**src/rtl/df_qp_sched_pkg.sv**
```systemverilog
// Shared definitions for the deblocking-filter QP scheduler.
// Optional feature macro: DF_QP_CHROMA_EN
//   defined   -> line RAM word is {QPc,QPy} (12 bits), chroma average computed
//   undefined -> line RAM word is QPy only (6 bits), chroma average forced to 0
package df_qp_sched_pkg;

    typedef enum logic [2:0] {
        S_IDLE,
        S_RD,
        S_LATCH,
        S_WR,
        S_EDGE,
        S_DONE
    } state_t;

    localparam int unsigned QP_W      = 6;
    localparam int unsigned H_W       = 7;
    localparam int unsigned V_W       = 8;
    localparam int unsigned EDGE_W    = 3;

    localparam logic [EDGE_W-1:0] EDGE_V0   = 3'd0;
    localparam logic [EDGE_W-1:0] EDGE_H0   = 3'd4;
    localparam int unsigned       NUM_EDGES = 8;

    localparam int unsigned RAM_DEPTH = 128;
    localparam int unsigned RAM_AW    = 7;
`ifdef DF_QP_CHROMA_EN
    localparam int unsigned RAM_DW    = 2 * QP_W;
`else
    localparam int unsigned RAM_DW    = QP_W;
`endif

    // (P + Q + 1) >> 1 using a 7-bit sum, result truncated to 6 bits.
    function automatic logic [QP_W-1:0] qp_avg(input logic [QP_W-1:0] p,
                                               input logic [QP_W-1:0] q);
        logic [QP_W:0] sum;
        sum = {1'b0, p} + {1'b0, q} + 7'd1;
        return sum[QP_W:1];
    endfunction

endpackage

```
**src/rtl/df_qp_sched_if.sv**
```systemverilog
// Edge hand-off interface between the QP scheduler and the edge filter.
//   edge_valid : scheduler presents an edge
//   edge_ready : consumer accepts the current edge
//   edge_idx   : 0-3 vertical edges, 4-7 horizontal edges
//   qPav_y/c   : averaged luma/chroma QP for edge_idx
interface df_qp_sched_if;
    import df_qp_sched_pkg::*;

    logic                  edge_valid;
    logic                  edge_ready;
    logic [EDGE_W-1:0]     edge_idx;
    logic [QP_W-1:0]       qPav_y;
    logic [QP_W-1:0]       qPav_c;

    modport master (
        output edge_valid,
        output edge_idx,
        output qPav_y,
        output qPav_c,
        input  edge_ready
    );

    modport slave (
        input  edge_valid,
        input  edge_idx,
        input  qPav_y,
        input  qPav_c,
        output edge_ready
    );

endinterface

```
**src/rtl/df_qp_line_ram.sv**
```systemverilog
// Single-port synchronous line RAM holding the QP of the MB above each column.
//   clk   : clock
//   we    : write enable (write wins if ever asserted with re)
//   re    : read enable, data valid one cycle later on rdata
//   addr  : MB column
//   wdata : word to write
//   rdata : registered read data
// Contents are intentionally not reset.
module df_qp_line_ram
    import df_qp_sched_pkg::*;
(
    input  logic              clk,
    input  logic              we,
    input  logic              re,
    input  logic [RAM_AW-1:0] addr,
    input  logic [RAM_DW-1:0] wdata,
    output logic [RAM_DW-1:0] rdata
);

    logic [RAM_DW-1:0] mem [RAM_DEPTH];

    always_ff @(posedge clk) begin
        if (we) begin
            mem[addr] <= wdata;
        end else if (re) begin
            rdata <= mem[addr];
        end
    end

endmodule

```
**src/rtl/df_qp_sched.sv**
```systemverilog
// Deblocking-filter QP scheduler: per MB, fetches the top QP from the line
// RAM, stores the current QP for the next row, then emits the averaged QP for
// each of the 8 edges (skipping picture-boundary edges) over a valid/ready
// hand-off.
// Optional feature macro: DF_QP_CHROMA_EN (chroma QP tracking and averaging).
// Ports:
//   clk, reset         : clock, synchronous active-high reset
//   start              : end-of-decode pulse for one MB
//   QPy_in, QPc_in     : QP of the current MB
//   mb_num_h, mb_num_v : MB column / row
//   eif (master)       : edge_valid/edge_ready/edge_idx/qPav_y/qPav_c
//   busy               : high in every state except IDLE
//   done               : one-cycle pulse after the last edge transfers
//   overrun            : one-cycle pulse when start arrives while busy
module df_qp_sched
    import df_qp_sched_pkg::*;
(
    input  logic              clk,
    input  logic              reset,
    input  logic              start,
    input  logic [QP_W-1:0]   QPy_in,
    input  logic [QP_W-1:0]   QPc_in,
    input  logic [H_W-1:0]    mb_num_h,
    input  logic [V_W-1:0]    mb_num_v,
    df_qp_sched_if.master     eif,
    output logic              busy,
    output logic              done,
    output logic              overrun
);

    state_t              state;
    logic [QP_W-1:0]     cur_qpy, left_qpy, top_qpy;
    logic [H_W-1:0]      cur_h;
    logic [V_W-1:0]      cur_v;
    logic [EDGE_W-1:0]   edge_cnt;
    logic                edge_valid;
    logic [QP_W-1:0]     pav_y, pav_c;

    logic [EDGE_W-1:0]   first_idx, next_idx;
    logic [QP_W-1:0]     first_y, next_y, first_c, next_c;
    logic                last_edge;

    logic                ram_we, ram_re;
    logic [RAM_DW-1:0]   ram_wdata, ram_rdata;

`ifdef DF_QP_CHROMA_EN
    logic [QP_W-1:0]     cur_qpc, left_qpc, top_qpc;
`else
    logic                unused_qpc;
    assign unused_qpc = ^QPc_in;
`endif

    function automatic logic [QP_W-1:0] edge_qp(input logic [EDGE_W-1:0] idx,
                                                input logic [QP_W-1:0]   cur,
                                                input logic [QP_W-1:0]   left,
                                                input logic [QP_W-1:0]   top);
        if (idx == EDGE_V0) begin
            return qp_avg(left, cur);
        end else if (idx == EDGE_H0) begin
            return qp_avg(top, cur);
        end
        return cur;
    endfunction

    // Edge 0 is skipped in the leftmost column, edge 4 in the top row.
    always_comb begin
        first_idx = (cur_h == '0) ? (EDGE_V0 + 3'd1) : EDGE_V0;
        next_idx  = edge_cnt + 3'd1;
        if (next_idx == EDGE_H0 && cur_v == '0) begin
            next_idx = EDGE_H0 + 3'd1;
        end
        last_edge = (edge_cnt == 3'(NUM_EDGES - 1));
        first_y   = edge_qp(first_idx, cur_qpy, left_qpy, top_qpy);
        next_y    = edge_qp(next_idx,  cur_qpy, left_qpy, top_qpy);
`ifdef DF_QP_CHROMA_EN
        first_c   = edge_qp(first_idx, cur_qpc, left_qpc, top_qpc);
        next_c    = edge_qp(next_idx,  cur_qpc, left_qpc, top_qpc);
`else
        first_c   = '0;
        next_c    = '0;
`endif
    end

    // Read (RD) strictly precedes write (WR) at the same column, so the
    // latched top QP is always the previous row's value.
    assign ram_re = (state == S_RD);
    assign ram_we = (state == S_WR);
`ifdef DF_QP_CHROMA_EN
    assign ram_wdata = {cur_qpc, cur_qpy};
`else
    assign ram_wdata = cur_qpy;
`endif

    df_qp_line_ram u_line_ram (
        .clk   (clk),
        .we    (ram_we),
        .re    (ram_re),
        .addr  (cur_h),
        .wdata (ram_wdata),
        .rdata (ram_rdata)
    );

    always_ff @(posedge clk) begin
        if (reset) begin
            state      <= S_IDLE;
            edge_cnt   <= '0;
            edge_valid <= 1'b0;
            pav_y      <= '0;
            pav_c      <= '0;
            busy       <= 1'b0;
            done       <= 1'b0;
            overrun    <= 1'b0;
            cur_qpy    <= '0;
            left_qpy   <= '0;
            top_qpy    <= '0;
            cur_h      <= '0;
            cur_v      <= '0;
`ifdef DF_QP_CHROMA_EN
            cur_qpc    <= '0;
            left_qpc   <= '0;
            top_qpc    <= '0;
`endif
        end else begin
            done    <= 1'b0;
            overrun <= start && (state != S_IDLE);
            case (state)
                S_IDLE: begin
                    if (start) begin
                        cur_qpy <= QPy_in;
                        cur_h   <= mb_num_h;
                        cur_v   <= mb_num_v;
`ifdef DF_QP_CHROMA_EN
                        cur_qpc <= QPc_in;
`endif
                        busy    <= 1'b1;
                        state   <= S_RD;
                    end
                end
                S_RD: begin
                    state <= S_LATCH;
                end
                S_LATCH: begin
                    top_qpy <= ram_rdata[QP_W-1:0];
`ifdef DF_QP_CHROMA_EN
                    top_qpc <= ram_rdata[2*QP_W-1:QP_W];
`endif
                    state   <= S_WR;
                end
                S_WR: begin
                    edge_cnt   <= first_idx;
                    pav_y      <= first_y;
                    pav_c      <= first_c;
                    edge_valid <= 1'b1;
                    state      <= S_EDGE;
                end
                S_EDGE: begin
                    if (edge_valid && eif.edge_ready) begin
                        if (last_edge) begin
                            edge_valid <= 1'b0;
                            done       <= 1'b1;
                            state      <= S_DONE;
                        end else begin
                            edge_cnt <= next_idx;
                            pav_y    <= next_y;
                            pav_c    <= next_c;
                        end
                    end
                end
                S_DONE: begin
                    left_qpy <= cur_qpy;
`ifdef DF_QP_CHROMA_EN
                    left_qpc <= cur_qpc;
`endif
                    busy     <= 1'b0;
                    state    <= S_IDLE;
                end
                default: begin
                    edge_valid <= 1'b0;
                    busy       <= 1'b0;
                    state      <= S_IDLE;
                end
            endcase
        end
    end

    assign eif.edge_valid = edge_valid;
    assign eif.edge_idx   = edge_cnt;
    assign eif.qPav_y     = pav_y;
    assign eif.qPav_c     = pav_c;

endmodule

```
**src/flat_wrapper.sv**
```systemverilog
// flat-port wrapper written by rule: the top's interface ports become plain ports
module df_qp_sched_flat import df_qp_sched_pkg::*;
  (clk, reset, start, QPy_in, QPc_in, mb_num_h, mb_num_v, busy, done, overrun, eif_edge_valid, eif_edge_idx, eif_qPav_y, eif_qPav_c, eif_edge_ready);
  df_qp_sched_if eif_i ();
  input  logic clk;
  input  logic reset;
  input  logic start;
  input  logic [QP_W-1:0] QPy_in;
  input  logic [QP_W-1:0] QPc_in;
  input  logic [H_W-1:0] mb_num_h;
  input  logic [V_W-1:0] mb_num_v;
  output logic busy;
  output logic done;
  output logic overrun;
  output wire logic [$bits(eif_i.edge_valid)-1:0] eif_edge_valid;
  output wire logic [$bits(eif_i.edge_idx)-1:0] eif_edge_idx;
  output wire logic [$bits(eif_i.qPav_y)-1:0] eif_qPav_y;
  output wire logic [$bits(eif_i.qPav_c)-1:0] eif_qPav_c;
  input wire logic [$bits(eif_i.edge_ready)-1:0] eif_edge_ready;
  assign eif_edge_valid = eif_i.edge_valid;
  assign eif_edge_idx = eif_i.edge_idx;
  assign eif_qPav_y = eif_i.qPav_y;
  assign eif_qPav_c = eif_i.qPav_c;
  assign eif_i.edge_ready = eif_edge_ready;
  df_qp_sched u_core (.clk(clk), .reset(reset), .start(start), .QPy_in(QPy_in), .QPc_in(QPc_in), .mb_num_h(mb_num_h), .mb_num_v(mb_num_v), .eif(eif_i), .busy(busy), .done(done), .overrun(overrun));
endmodule
```
**config.mk**
```make
export PLATFORM = asap7
export DESIGN_NAME = df_qp_sched_flat
export DESIGN_NICKNAME = d
export VERILOG_FILES = /design/src/rtl/df_qp_sched_pkg.sv /design/src/rtl/df_qp_sched_if.sv /design/src/rtl/df_qp_line_ram.sv /design/src/rtl/df_qp_sched.sv /design/src/flat_wrapper.sv
export SDC_FILE = /design/constraint.sdc
export NUM_CORES = 1
export LEC_CHECK = 0
export ABC_AREA = 1
export CELL_PAD_IN_SITES_DETAIL_PLACEMENT = 0
export CELL_PAD_IN_SITES_GLOBAL_PLACEMENT = 1
export CORE_ASPECT_RATIO = 0.7
export CORE_MARGIN = 2.5
export CORE_UTILIZATION = 51
export CORNER = TC
export CTS_BUF_LIST = BUFx4_ASAP7_75t_R BUFx8_ASAP7_75t_R BUFx16f_ASAP7_75t_R
export CTS_CLUSTER_DIAMETER = 25
export DETAILED_ROUTE_END_ITERATION = 8
export DONT_BUFFER_PORTS = 1
export PLACE_DENSITY_LB_ADDON = 0.3
export SYNTH_ARGS = -nofsm -noshare
export SYNTH_HDL_FRONTEND = slang
export SYNTH_SLANG_ARGS = --single-unit
```
**constraint.sdc**
```tcl
# times in ps, capacitances in fF
create_clock -name clk -period 660 [get_ports clk]
set_input_delay 132 -clock clk [delete_from_list [all_inputs] [get_ports clk]]
set_output_delay 132 -clock clk [all_outputs]
set_load 3 [all_outputs]
```
# After elaboration in Yosys (flattened, before gate mapping)
# Memories as Yosys holds them, arrays and structs flattened. A register that Yosys moved wholly into a read port is not among the register bits.
# Cells that the tools add are included.
# classes
add_sub_neg	5
muxes	33
bitwise_logic	5
eq_ne	13
reduce_logical	19
# op_table
cell	count
$mux W6	10
$pmux W6 S2	2
$eq A3 B3 Y1 const B	6
$mux W3	6
$pmux W3 S5	1
$add A6 B6 Y7	2
$add A7 B1 Y7 const B	2
$mux W1	11
$logic_not A3 Y1	3
$reduce_and A3 Y1	3
$logic_not A8 Y1	1
$reduce_or A4 Y1	2
$logic_not A7 Y1	1
$eq A3 B2 Y1 const B	2
$pmux W3 S2	1
$reduce_and A2 Y1	3
$not A1 Y1	5
$ne A2 B1 Y1 const B	2
$ne A2 B2 Y1 const B	2
$add A3 B1 Y3 const B	1
$eq A3 B1 Y1 const B	1
$logic_and A1 B1 Y1	3
$pmux W1 S3	1
$reduce_bool A3 Y1	1
other kinds (3)	3
# word_totals
memories	1
register_bits	55
output_inout_bits	19
mem_bits_rw	768
inputBits	31
word_cells	89
# memory_table
name	depth	width	read_ports	rd_ports_with_merged_regs	write_ports	line_no	text
u_core.u_line_ram.mem	128	6	1	1	1	df_qp_line_ram.sv:20	logic [RAM_DW-1:0] mem [RAM_DEPTH];

# Logic depth before layout (Yosys ltp)
# Gate-level depths: netlist of the first run.
# depth
ltp_word	11
mapped_depth	14
ltp_nobuf	10

# Modules after synthesis
# From an unflattened synthesis of the first run, not the netlist that was laid out.
# unflattened
cells_unflattened	4742
hier_area_um2	613.162
# by_module_without_submodules
module	area_each_um2	n_inst	seq_area_each_um2	cells_each
df_qp_line_ram	568.722	1	225.698	4375
df_qp_sched	44.440	1	14.288	367

# Worst setup path after synthesis of the first run
# No wires, ideal clock.
# synth_timing
path_type	register to register
startpoint	reg u_core.cur_qpy[1]
endpoint	reg u_core.pav_y[3], in the netlist u_core.eif.qPav_y[3]
arrival_ps	343.0
setup_ps	20.6
n_path_buf	2
slack_ps	296.4
path_stages_with_launch	11
required_time_ps	639.4
period_less_slack_ps	363.6
path_cell_list	DFFHQNx1 -> BUFx2 -> INVx1 -> BUFx2 -> FAx1 -> NAND2x1 -> AOI21x1 -> XOR2x2 -> AO21x1 -> AND2x2 -> AOI21x1
# synth_between
elab_chain_cells	8
word_cells_on_any_way	13
cone_classes	add/sub (4); mux (9)
# synth_rtl
item	line_no	text
start, declared	df_qp_sched.sv:32	logic [QP_W-1:0] cur_qpy, left_qpy, top_qpy;
start signal, assigned	df_qp_sched.sv:129	cur_qpy <= QPy_in;
$add A6 B6 Y7	df_qp_sched_pkg.sv:37	sum = {1'b0, p} + {1'b0, q} + 7'd1;
$add A7 B1 Y7	df_qp_sched_pkg.sv:37	
$mux W6	df_qp_sched.sv:59	end else if (idx == EDGE_H0) begin
$mux W6	df_qp_sched.sv:57	if (idx == EDGE_V0) begin
$mux W6	df_qp_sched.sv:62	return cur;
$mux W6	df_qp_sched.sv:158	if (last_edge) begin
$mux W6	df_qp_sched.sv:157	if (edge_valid && eif.edge_ready) begin
$pmux W6 S2 *	df_qp_sched.sv:126	case (state)
end signal, assigned	df_qp_sched.sv:151	pav_y <= first_y;
end signal, assigned	df_qp_sched.sv:164	pav_y <= next_y;
end, declared	df_qp_sched.sv:37	logic [QP_W-1:0] pav_y, pav_c;
# Every way passes the cells marked *; elsewhere a longest branch is shown, timed or not. The select of a mux whose other input is x is not followed.
# A chain may end at the register's enable or synchronous reset.

# Final worst setup path of the first run
# layout_timing
startpoint	reg u_core.cur_h[0]
endpoint	mem u_core.u_line_ram.mem[69][4] (netlist bit)
# layout_rtl
item	line_no	text
start, declared	df_qp_sched.sv:33	logic [H_W-1:0] cur_h;
start signal, assigned	df_qp_sched.sv:130	cur_h <= mb_num_h;
end, declared	df_qp_line_ram.sv:20	
# No word-level cell before the write port.

==> results.md, run 1 <==
- Status: completed
- Crit path DAT: 643 ps
- Register bit count reported by yosys: 823
- Via count: 38.7k
- P&R area growth vs syn: -1.36%
- Clk sinks: 823
- Final WL: roughly 13000 um
- Core ar.: 0.00121 sq mm
- Max VDD drop: 0.00271 V
- First-pass GRT wire length: 19600 um
- Leakage: 553 nW
- Asr flop ratio synth: 0%
- DR WL/cell: roughly 2.7 um
- PwrDens: ~6200 mW/mm^2
- Fraction of layout cells with a size suffix above 1: 13.2%
- Hold buffers post-CTS: 0
- Fin crit share: 83.9%
- Detailed Place HPWL: 8170 um
- GRT overflow: 0
- Clock Tree Buf Depth: 3
- Worst slew margin: roughly an eighth
- Post-synth top area cell: DFFHQNx1
- Crit path capture type: flop
- Final instance area: 617 sq um
- Worst path slowest cell: DFFHQNx3
- CP top delay family: simple AND/OR/NAND/NOR gates
- Total power: approximately 3.8 mW
- Yosys cell types: 38
- M2 wire length: 6140 um
- Ys flop type: DFFHQNx1
- Hold Violations, Final: 0
- GPL Wtd Cong: 0.558
- Worst hold-check path type: input pin to flop
- Setup bufs post-CTS: 0
- M3 WL: between 5000 and 6000 um
- Area after DPL: roughly 600 sq um
- Die area: ~0.0016 sq mm
- Post-synthesis sequential area ratio: 38.4%
- CTS tree: done
- RSZ-0062 raised after global routing: no
- Die Span X: 46.8 um
- Max-slew violations: 0
- Fmax: 1.81 GHz
- YS warnings: 1
- Fin crit period: 553 ps
- Setup_tns: 0 ps
- Worst setup margin: 107 ps
- First-pass detailed-route iteration total: 5
- Synth Area per Inst: around 0.13 sq um
- Largest net degree at the start of global routing: around 130
- Synth top cells by count: NOR2x1, DFFHQNx1, AO21x1, OAI21x1, NAND2x1
- Post-CTS resize count: 0
- Row Count: 107
- Mapped Cells: around 5k
- Ranking of synthesized cells by area: DFFHQNx1, NOR2x1, AO21x1, OAI21x1, AOI21x1
- Max FO, Critical Path: 93
- Mapped Area: 625 sq um
- Critical path buffer and inverter count: 1
- Non-filler instance count after layout: 4938
- Worst-path clk slew: 21 ps
- Top cell type's share of synthesized area: between 30% and 40%
- Total CTS buffers: 42
- Critical Path RT: roughly 750 ps
- Most frequent cell after synthesis: NOR2x1
- Critical Path Start Type: flop
- Wire length on M4: around 1100 um
- Routed Antenna Nets: 0
- Root Buffer: BUFx8
- Port-buffer cells: 0
- Max-cap violation count: 0
- Later-pin clock latency in the skew report: 104 ps
- CP cell instances: INVx11 -> AND3x1 -> NAND2x2 -> NOR2x1 -> NOR2x1 -> AO21x1
- H-tree Lvls: 2
- Global Route Usage Sum: 9.53%
- Clk_skew: between 10 and 15 ps
- WHS: 16.7 ps
- DP Worst Slack: 111 ps
- Slew @ Worst Pin: 282 ps
- Drt initial violations: 608
- Core Util, Final: 51.1%
- CP max stage delay: 111 ps
- Chip Height: 34.3 um
- NumNets Final: 4670
- Most used cell along the critical path: NOR2x1
- Number of global-route vias before repair: 32.9k
- Initial core utilization: 51.8%
- Vias/cell: just under 8
- I/O pins: 50
- DR DRC count: 0
- Kind of critical path: flop to flop
- Placed insts: approximately 4.9k
- Final setup vio count: 0
- Antenna cells: 0
-- worst paths after layout --
check                           slack, ps  cells after the start                           end       startpoint
worst max-delay path                  107                      6  u_core.u_line_ram.mem[69][4]  u_core.cur_h[0]
worst min register to register         66                      2                   u_core.busy      u_core.busy
worst max register to register        107                      6  u_core.u_line_ram.mem[69][4]  u_core.cur_h[0]
worst min-delay path                   17                      1                   u_core.busy            reset
-- flip-flops by register name, indices dropped and copies added (netlist names) --
register                 count
u_core.cur_h                 7
u_core.done                  1
u_core.busy                  1
u_core.state                 3
u_core.u_line_ram.rdata      6
u_core.cur_v                 8
u_core.cur_qpy               6
u_core.overrun               1
u_core.eif.qPav_y            6
u_core.eif.edge_idx          3
u_core.left_qpy              6
u_core.eif.edge_valid        1
u_core.u_line_ram.mem      768
u_core.top_qpy               6
-- metal layers --
| layer | share of wire [%] | GRT usage, % | vias up |
|---|---|---|---|
| M1 | - | - | 15200 |
| M2 | 47 | 26.1 | 21600 |
| M3 | 44 | 17.6 | 1685 |
| M4 | 8.0 | 1.75 | 123 |
| M5 | 1.1 | 0.899 | 0 |
| M6 | 0 | 0 | 0 |
| M7 | 0 | 0 | - |
-- layout by cell type, fill, tap and decap left out, types with 2 or more instances in the layout --
master    Yosys  routed
NOR2x1     1240    1240
DFFHQNx1    823     820
AO21x1      763     763
OAI21x1     309     309
NAND2x1     308     308
AOI21x1     305     305
INVx1       253     247
OR2x2       140     140
OA21x2      134     134
NOR2x2       81      81
BUFx16f       0      41
OA211x2      33      33
BUFx3       124      31
INVx2        14      22
AND3x1       22      22
INVx3         7      20
AND2x2       20      20
AND3x4       15      15
BUFx6f       48      15
AOI22x1      14      14
BUFx8         0      11
NAND2x2      10      10
XOR2x2        6       6
NOR3x1        6       6
TIELOx1       1       6
BUFx10        0       6
AND2x4        5       5
NAND3x1       5       5
BUFx4        10       5
INVx5         1       3
AND3x2        3       3
INVx4         4       3
AND4x1        3       3
XNOR2x2       3       3
MAJx2         3       3
DFFHQNx3      0       3
AOI211x1      2       2
FAx1          2       2
-- area by class of cell --
cell class              instances  area [sq um]
repair buffers                 53          6.56
inverters                     279          13.2
clock inverters                20          1.74
tie cells                       6         0.262
flip-flops and latches        823           240
well taps                     268          7.81
clock buffers                  57          15.6
multi-input cells            3432           331
fillers                      6229           591
-- report_power, final --
group	leakage, nW	switching [mW]	internal, mW
Sequential	176	0.0861	1.63
Combinational	352	0.656	0.424
Clock	25.9	0.528	0.508
-- cells by family after synthesis --
kind of cell | share of synthesized area [%]
simple gates | 27.3
compound gates | 25.3
flops | 38.4
buf+inv | 8.60
xor+xnor | 0.231
fa+ha+maj | 0.128
other cells | 0.00700
(Power assumes the default switching activity.)
==> run 2: changes to the inputs <==
Settings changed: CORE_UTILIZATION 51 to 46.
Clock period 660 ps to 482 ps, I/O delays scaled along.
==> run 2 against run 1 <==
The run now ends with slew limit unresolved. Maximum frequency is 19% higher. Worst setup slack worse by 90 ps. Register-to-register slack worse by 90 ps. Design area is 1.1% higher. Total power is 38% higher. Global-route usage is 0.50 points lower. Non-clock buffer count is 50 higher. Sequential power is 36% higher. Wire length is 3.1% higher. Critical endpoint is now u_core.u_line_ram.mem[70][2]. Largest cell class unchanged.
==> results.md, run 2 (synthesis gave the netlist of run 1 again) <==
- Status: complete, but fails checks
- Failing checks: slew limit
- Chip Height: 35.8 um
- RSZ-0062 raised after global routing: no
- PwrDens: between 8000 and 9000 mW/mm^2
- Row Count: between 100 and 150
- H-tree Lvls: 2
- Max-cap violation count: 0
- Largest net degree at the start of global routing: 126
- Detailed Place HPWL: around 8600 um
- Worst hold-check path type: input pin to flop
- Commonest non-fill, non-tap cells in the layout: NOR2x1, DFFHQNx1, AO21x1
- Core ar.: 0.00134 sq mm
- Max-slew violations: 18
- DR WL/cell: ~2.7 um
- Total CTS buffers: 42
- Worst setup path startpoint: u_core.state[0]
- Most common cell after layout, fill and taps aside: NOR2x1
- Global Route Usage Sum: 9.03%
- Hold Crit Start: reset
- Root Buffer: BUFx16f
- First-pass detailed-route iteration total: 5
- Kind of critical path: flop to flop
- Later-pin clock latency in the skew report: a little under 90 ps
- Antenna cells: 0
- Largest register FFs: 768
- Number of global-route vias before repair: 33.3k
- GPL Wtd Cong: approximately 0.56
- Fraction of layout cells with a size suffix above 1: 14.2%
- Crit path capture type: flop
- CTS tree: done
- GRT overflow: 0
- Final WL: 13600 um
- Via count: 39.1k
- Routed Antenna Nets: 0
- Area after DPL: 604 sq um
- Worst-path clk slew: 19 ps
- WHS: 17.3 ps
- Crit path DAT: 541 ps
- Regs by FF count: u_core.u_line_ram.mem x768, u_core.cur_v x8, u_core.cur_h x7
- Critical R2R Launch: u_core.state[0]
- Critical Path Start Type: flop
- Clock Tree Buf Depth: 3
- I/O pins: 50
- Final instance area: 623 sq um
- Die Span X: slightly below 50 um
- DR DRC count: 0
- Fin crit period: 465 ps
- Total power: 5.31 mW
- Vias/cell: 7.81
- Fmax: around 2.2 GHz
- Leakage: roughly 570 nW
- Initial core utilization: 46.6%
- Final setup vio count: 0
- Clk_skew: ~11 ps
- First-pass GRT wire length: 20100 um
- Setup_tns: 0 ps
- Slew @ Worst Pin: approximately 330 ps
- Max VDD drop: 0.00320 V
- NumNets Final: 4720
- Hold Violations, Final: 0
- Fin crit share: 96.5%
- Clk sinks: between 800 and 900
- Port-buffer cells: 0
- Worst slew margin: -1.97%
- Die area: 0.00176 sq mm
- Critical Path RT: between 500 and 600 ps
- P&R area growth vs syn: -0.301%
- Drt initial violations: about 640
- Max FO, Critical Path: 15
- Biggest register: u_core.u_line_ram.mem
run 2: critical path, cell delays in order, from the launching register on:
cell and delay, ps:
DFFHQNx1 65, INVx1 24, AND3x2 79, NAND2x2 107, NOR2x1 102, NOR2x1 26, AO21x1 26
run 2: layout make-up:
class	count	area, sq um
fill	6709	720
inverter	279	13.2
sequential	823	240
clock inverter	19	1.24
timing repair buffer	103	12.2
multi-input combinational	3432	331
clock buffer	58	16.6
tap	283	8.25
tie	6	0.262
run 2: path summary, 6_finish.rpt:
kind,endpoint,cells past startpoint,slack (ps)
setup / recovery,u_core.u_line_ram.mem[70][2],6,17
hold / removal,u_core.eif.qPav_y[3],2,17
setup reg to reg,u_core.u_line_ram.mem[70][2],6,17
hold reg to reg,u_core.busy,2,66
run 2: metrics by stage:
| stage | setup WS [ps] | std cells | utilization, % |
|---|---|---|---|
| 2_1_floorplan | 118 | 4939 | - |
| 3_3_place_gp | 5.10 | 4911 | 45.0 |
| 3_5_place_dp | 3.21 | 4911 | 45.0 |
| 4_1_cts | 1.54 | 4990 | 46.3 |
| 5_1_grt | 4.67 | 5003 | 46.4 |
| 6_report | 17.0 | 5003 | 46.4 |
run 2: routing by layer:
layer | part of all wire [%] | global-route usage, % | routed length [um] | vias to the layer above
M1 | - | - | - | 15300
M7 | 0 | 0 | 0 | -
M4 | 7.0 | 1.49 | 954 | 138
M3 | 44 | 16.5 | 5930 | 1615
M5 | 1.6 | 1.12 | 212 | 0
M2 | 48 | 24.9 | 6490 | 22000
M6 | 0 | 0 | 0 | 0
run 2: where the power goes:
part           total (mW)  switching [mW]  internal, mW
registers            2.34           0.106          2.24
clock network        1.46           0.721         0.740
logic                1.50           0.913         0.589
run 2: repair_timing:
action,CTS,global route
setup buffers,0,12
endpoints found under the hold margin,3,0
setup endpoints to repair,6,58
hold buffers,2,0
pin swaps,0,1
resized for setup,1,0
==> run 3: changes to the inputs <==
Settings changed: CORE_UTILIZATION 46 to 47, SYNTH_HIERARCHICAL from default to 1, SYNTH_MINIMUM_KEEP_SIZE from default to 0.
==> run 3 against run 2 <==
The run now ends clean. Clock-buffer cell count is 1 lower. Total power is 1.2% lower. Via count is 0.20% higher. Synthesized cell count is 3.9% lower. Critical endpoint is now u_core/u_line_ram/rdata[3].
==> results.md, run 3 <==
- Fin crit period: approximately 440 ps
- Total CTS buffers: 42
- Ranking of synthesized cells by area: DFFHQNx1, NAND2x1, OA21x2, NOR2x1, AO21x1
- Worst-path clk slew: 19 ps
- Number of global-route vias before repair: 32.2k
- GRT overflow: 0
- First-pass GRT wire length: 19900 um
- Drt initial violations: 501
- Max FO, Critical Path: 64
- Worst r2r dst: u_core/u_line_ram/rdata[3]
- Hold buffers post-CTS: 2
- DR WL/cell: ~2.8 um
- Fraction of layout cells with a size suffix above 1: between 20% and 30%
- Hold Crit Start: reset
- Hold Path End: u_core/eif.edge_idx[0]
- I/O pins: 50
- Vias/cell: 8.18
- Worst slew margin: 24.9%
- Core ar.: 0.00129 sq mm
- Mapped Cells: 4742
- Core Util, Final: 47.6%
- Ys flop type: DFFHQNx1
- Non-filler instance count after layout: 4788
- Fmax: 2.29 GHz
- Max VDD drop: between 0.004 and 0.005 V
- Synth Area per Inst: 0.129 sq um
- Final setup vio count: 0
- Hold Crit Depth: 2
- Biggest register: u_core/u_line_ram/mem
- Largest register FFs: 768
- Worst hold-check path type: input pin to flop
- Max-slew violations: 0
- Chip Height: between 30 and 40 um
- Final WL: ~14000 um
- Die Span X: 48.2 um
- Top cell type's share of synthesized area: roughly 39%
- Register-to-Register Path Depth: 11
- Asr flop ratio synth: 0%
- PwrDens: 8520 mW/mm^2
- Kind of critical path: flop to flop
- YS warnings: 34
- Row Count: 111
- DR DRC count: 0
- Critical Path RT: ~550 ps
- First-pass detailed-route iteration total: 4
- Regs by FF count: u_core/u_line_ram/mem x768, u_core/cur_v x8, u_core/cur_h x7
- Port-buffer cells: 0
- Later-pin clock latency in the skew report: 85 ps
- Max-cap violation count: 0
- Routed Antenna Nets: 0
- Setup bufs post-CTS: 0
- Clk_skew: 10.0 ps
- Post-CTS resize count: 0
- RSZ-0062 raised after global routing: no
- Root Buffer: BUFx16f
- Hold Violations, Final: 0
- Register bit count reported by yosys: 823
- Commonest non-fill, non-tap cells in the layout: NAND2x1, DFFHQNx1, OA21x2
- Final instance area: 615 sq um
- CTS tree: done
- Yosys cell types: 42
- WHS: between 20 and 25 ps
- Area after DPL: 597 sq um
- GPL Wtd Cong: around 0.56
- Detailed Place HPWL: 8550 um
- Synth top cells by count: NAND2x1, DFFHQNx1, OA21x2, NOR2x1, AO21x1
- Clock Tree Buf Depth: 3
- Largest net degree at the start of global routing: roughly 110
- Crit path DAT: 506 ps
- NumNets Final: 4513
- Setup_tns: 0 ps
- Critical R2R Launch: u_core/cur_h[0]
- Status: completed
- Post-synthesis sequential area ratio: a little under 40%
- Post-synth top area cell: DFFHQNx1
- Leakage: 602 nW
- Initial core utilization: ~47%
- Antenna cells: 0
- Most frequent cell after synthesis: NAND2x1
- Reg-to-reg slack, setup: 46 ps
- Mapped Area: 613 sq um
- Via count: 39.1k
- Crit path capture type: flop
- Placed insts: 4712
- Clk sinks: between 800 and 900
- H-tree Lvls: 2
- Critical Path Start Type: flop
- Global Route Usage Sum: 9.32%
- Most common cell after layout, fill and taps aside: NAND2x1
- Slew @ Worst Pin: 240 ps
- P&R area growth vs syn: 0.342%
- Die area: around 0.0017 sq mm
- Fin crit share: approximately 90%
## run 3: changes by cell type in the layout (fill, tap and decap cells not counted), moves of 23 or more
cell | before | now
NAND2x1 | 308 | 878
NAND2x2 | 10 | 43
AND2x2 | 20 | 132
NOR2x2 | 82 | 14
AO21x1 | 763 | 292
NAND3x1 | 5 | 30
AOI211x1 | 2 | 79
OAI21x1 | 309 | 199
OA21x2 | 134 | 679
NOR2x1 | 1239 | 674
BUFx3 | 67 | 44
OR2x2 | 140 | 0
INVx1 | 247 | 154
AOI21x1 | 305 | 209
## run 3: cell type report
type | count | area [sq um]
Clock inverter | 17 | 1.33
Multi-Input combinational cell | 3343 | 330
Fill cell | 6477 | 676
Timing Repair Buffer | 83 | 10.4
Sequential cell | 823 | 240
Inverter | 181 | 8.70
Clock buffer | 57 | 16.5
Tie cell | 6 | 0.262
Tap cell | 278 | 8.11
## run 3: how the worst max path moves through the flow
stage                    start  slack [ps]                            to  depth (start not counted)
2_1_floorplan  u_core/state[1]         146   u_core/u_line_ram/mem[4][0]                         11
3_3_place_gp   u_core/cur_h[1]          65  u_core/u_line_ram/mem[58][2]                          8
3_5_place_dp   u_core/cur_h[1]          62  u_core/u_line_ram/mem[59][5]                          8
4_1_cts        u_core/cur_h[1]          61   u_core/u_line_ram/mem[3][2]                          8
5_1_grt        u_core/cur_h[1]          43   u_core/u_line_ram/mem[2][5]                          8
6_report       u_core/cur_h[0]          46    u_core/u_line_ram/rdata[3]                         11
## run 3: metal layers
| layer | wire [um] | GRT usage (%) |
|---|---|---|
| M5 | 224 | 1.12 |
| M2 | 6490 | 26.4 |
| M6 | 0 | 0 |
| M3 | 5760 | 16.3 |
| M7 | 0 | 0 |
| M4 | 1160 | 1.74 |
## run 3: per-stage QoR
step	setup WS, ps	power [mW]
floorplan	146	3.63
global placement	65.0	3.84
detailed placement	62.0	3.84
CTS	60.8	5.25
global route	43.5	5.38
finish	45.8	5.24
## run 3: cell families (layout without fill, tap and decap cells)
kind of cell / after synthesis / after routing / share of synthesized area [%]
fa+ha+maj: 6 / 6 / 0.152
flops: 823 / 823 / 39.1
other cells: 1 / 6 / 0.00713
compound gates: 1501 / 1501 / 26.3
simple gates: 1826 / 1826 / 27.1
xor+xnor: 10 / 10 / 0.266
buf+inv: 575 / 338 / 7.04
## run 3: power by group
group / switching (mW) / leakage [nW] / internal (mW)
clock: 0.728 / 27.4 / 0.742
combinational: 0.928 / 399 / 0.518
sequential: 0.0961 / 176 / 2.23
## run 3: worst max-delay path, cell delays in order (launching register included)
cell and delay, ps:
DFFHQNx1 70, INVx4 26, BUFx6f 35, BUFx24 39
AND2x2 53, AOI211x1 22, AOI21x1 18, AOI21x1 18
OAI21x1 20, NAND2x1 20, NOR2x1 20, AOI21x1 15
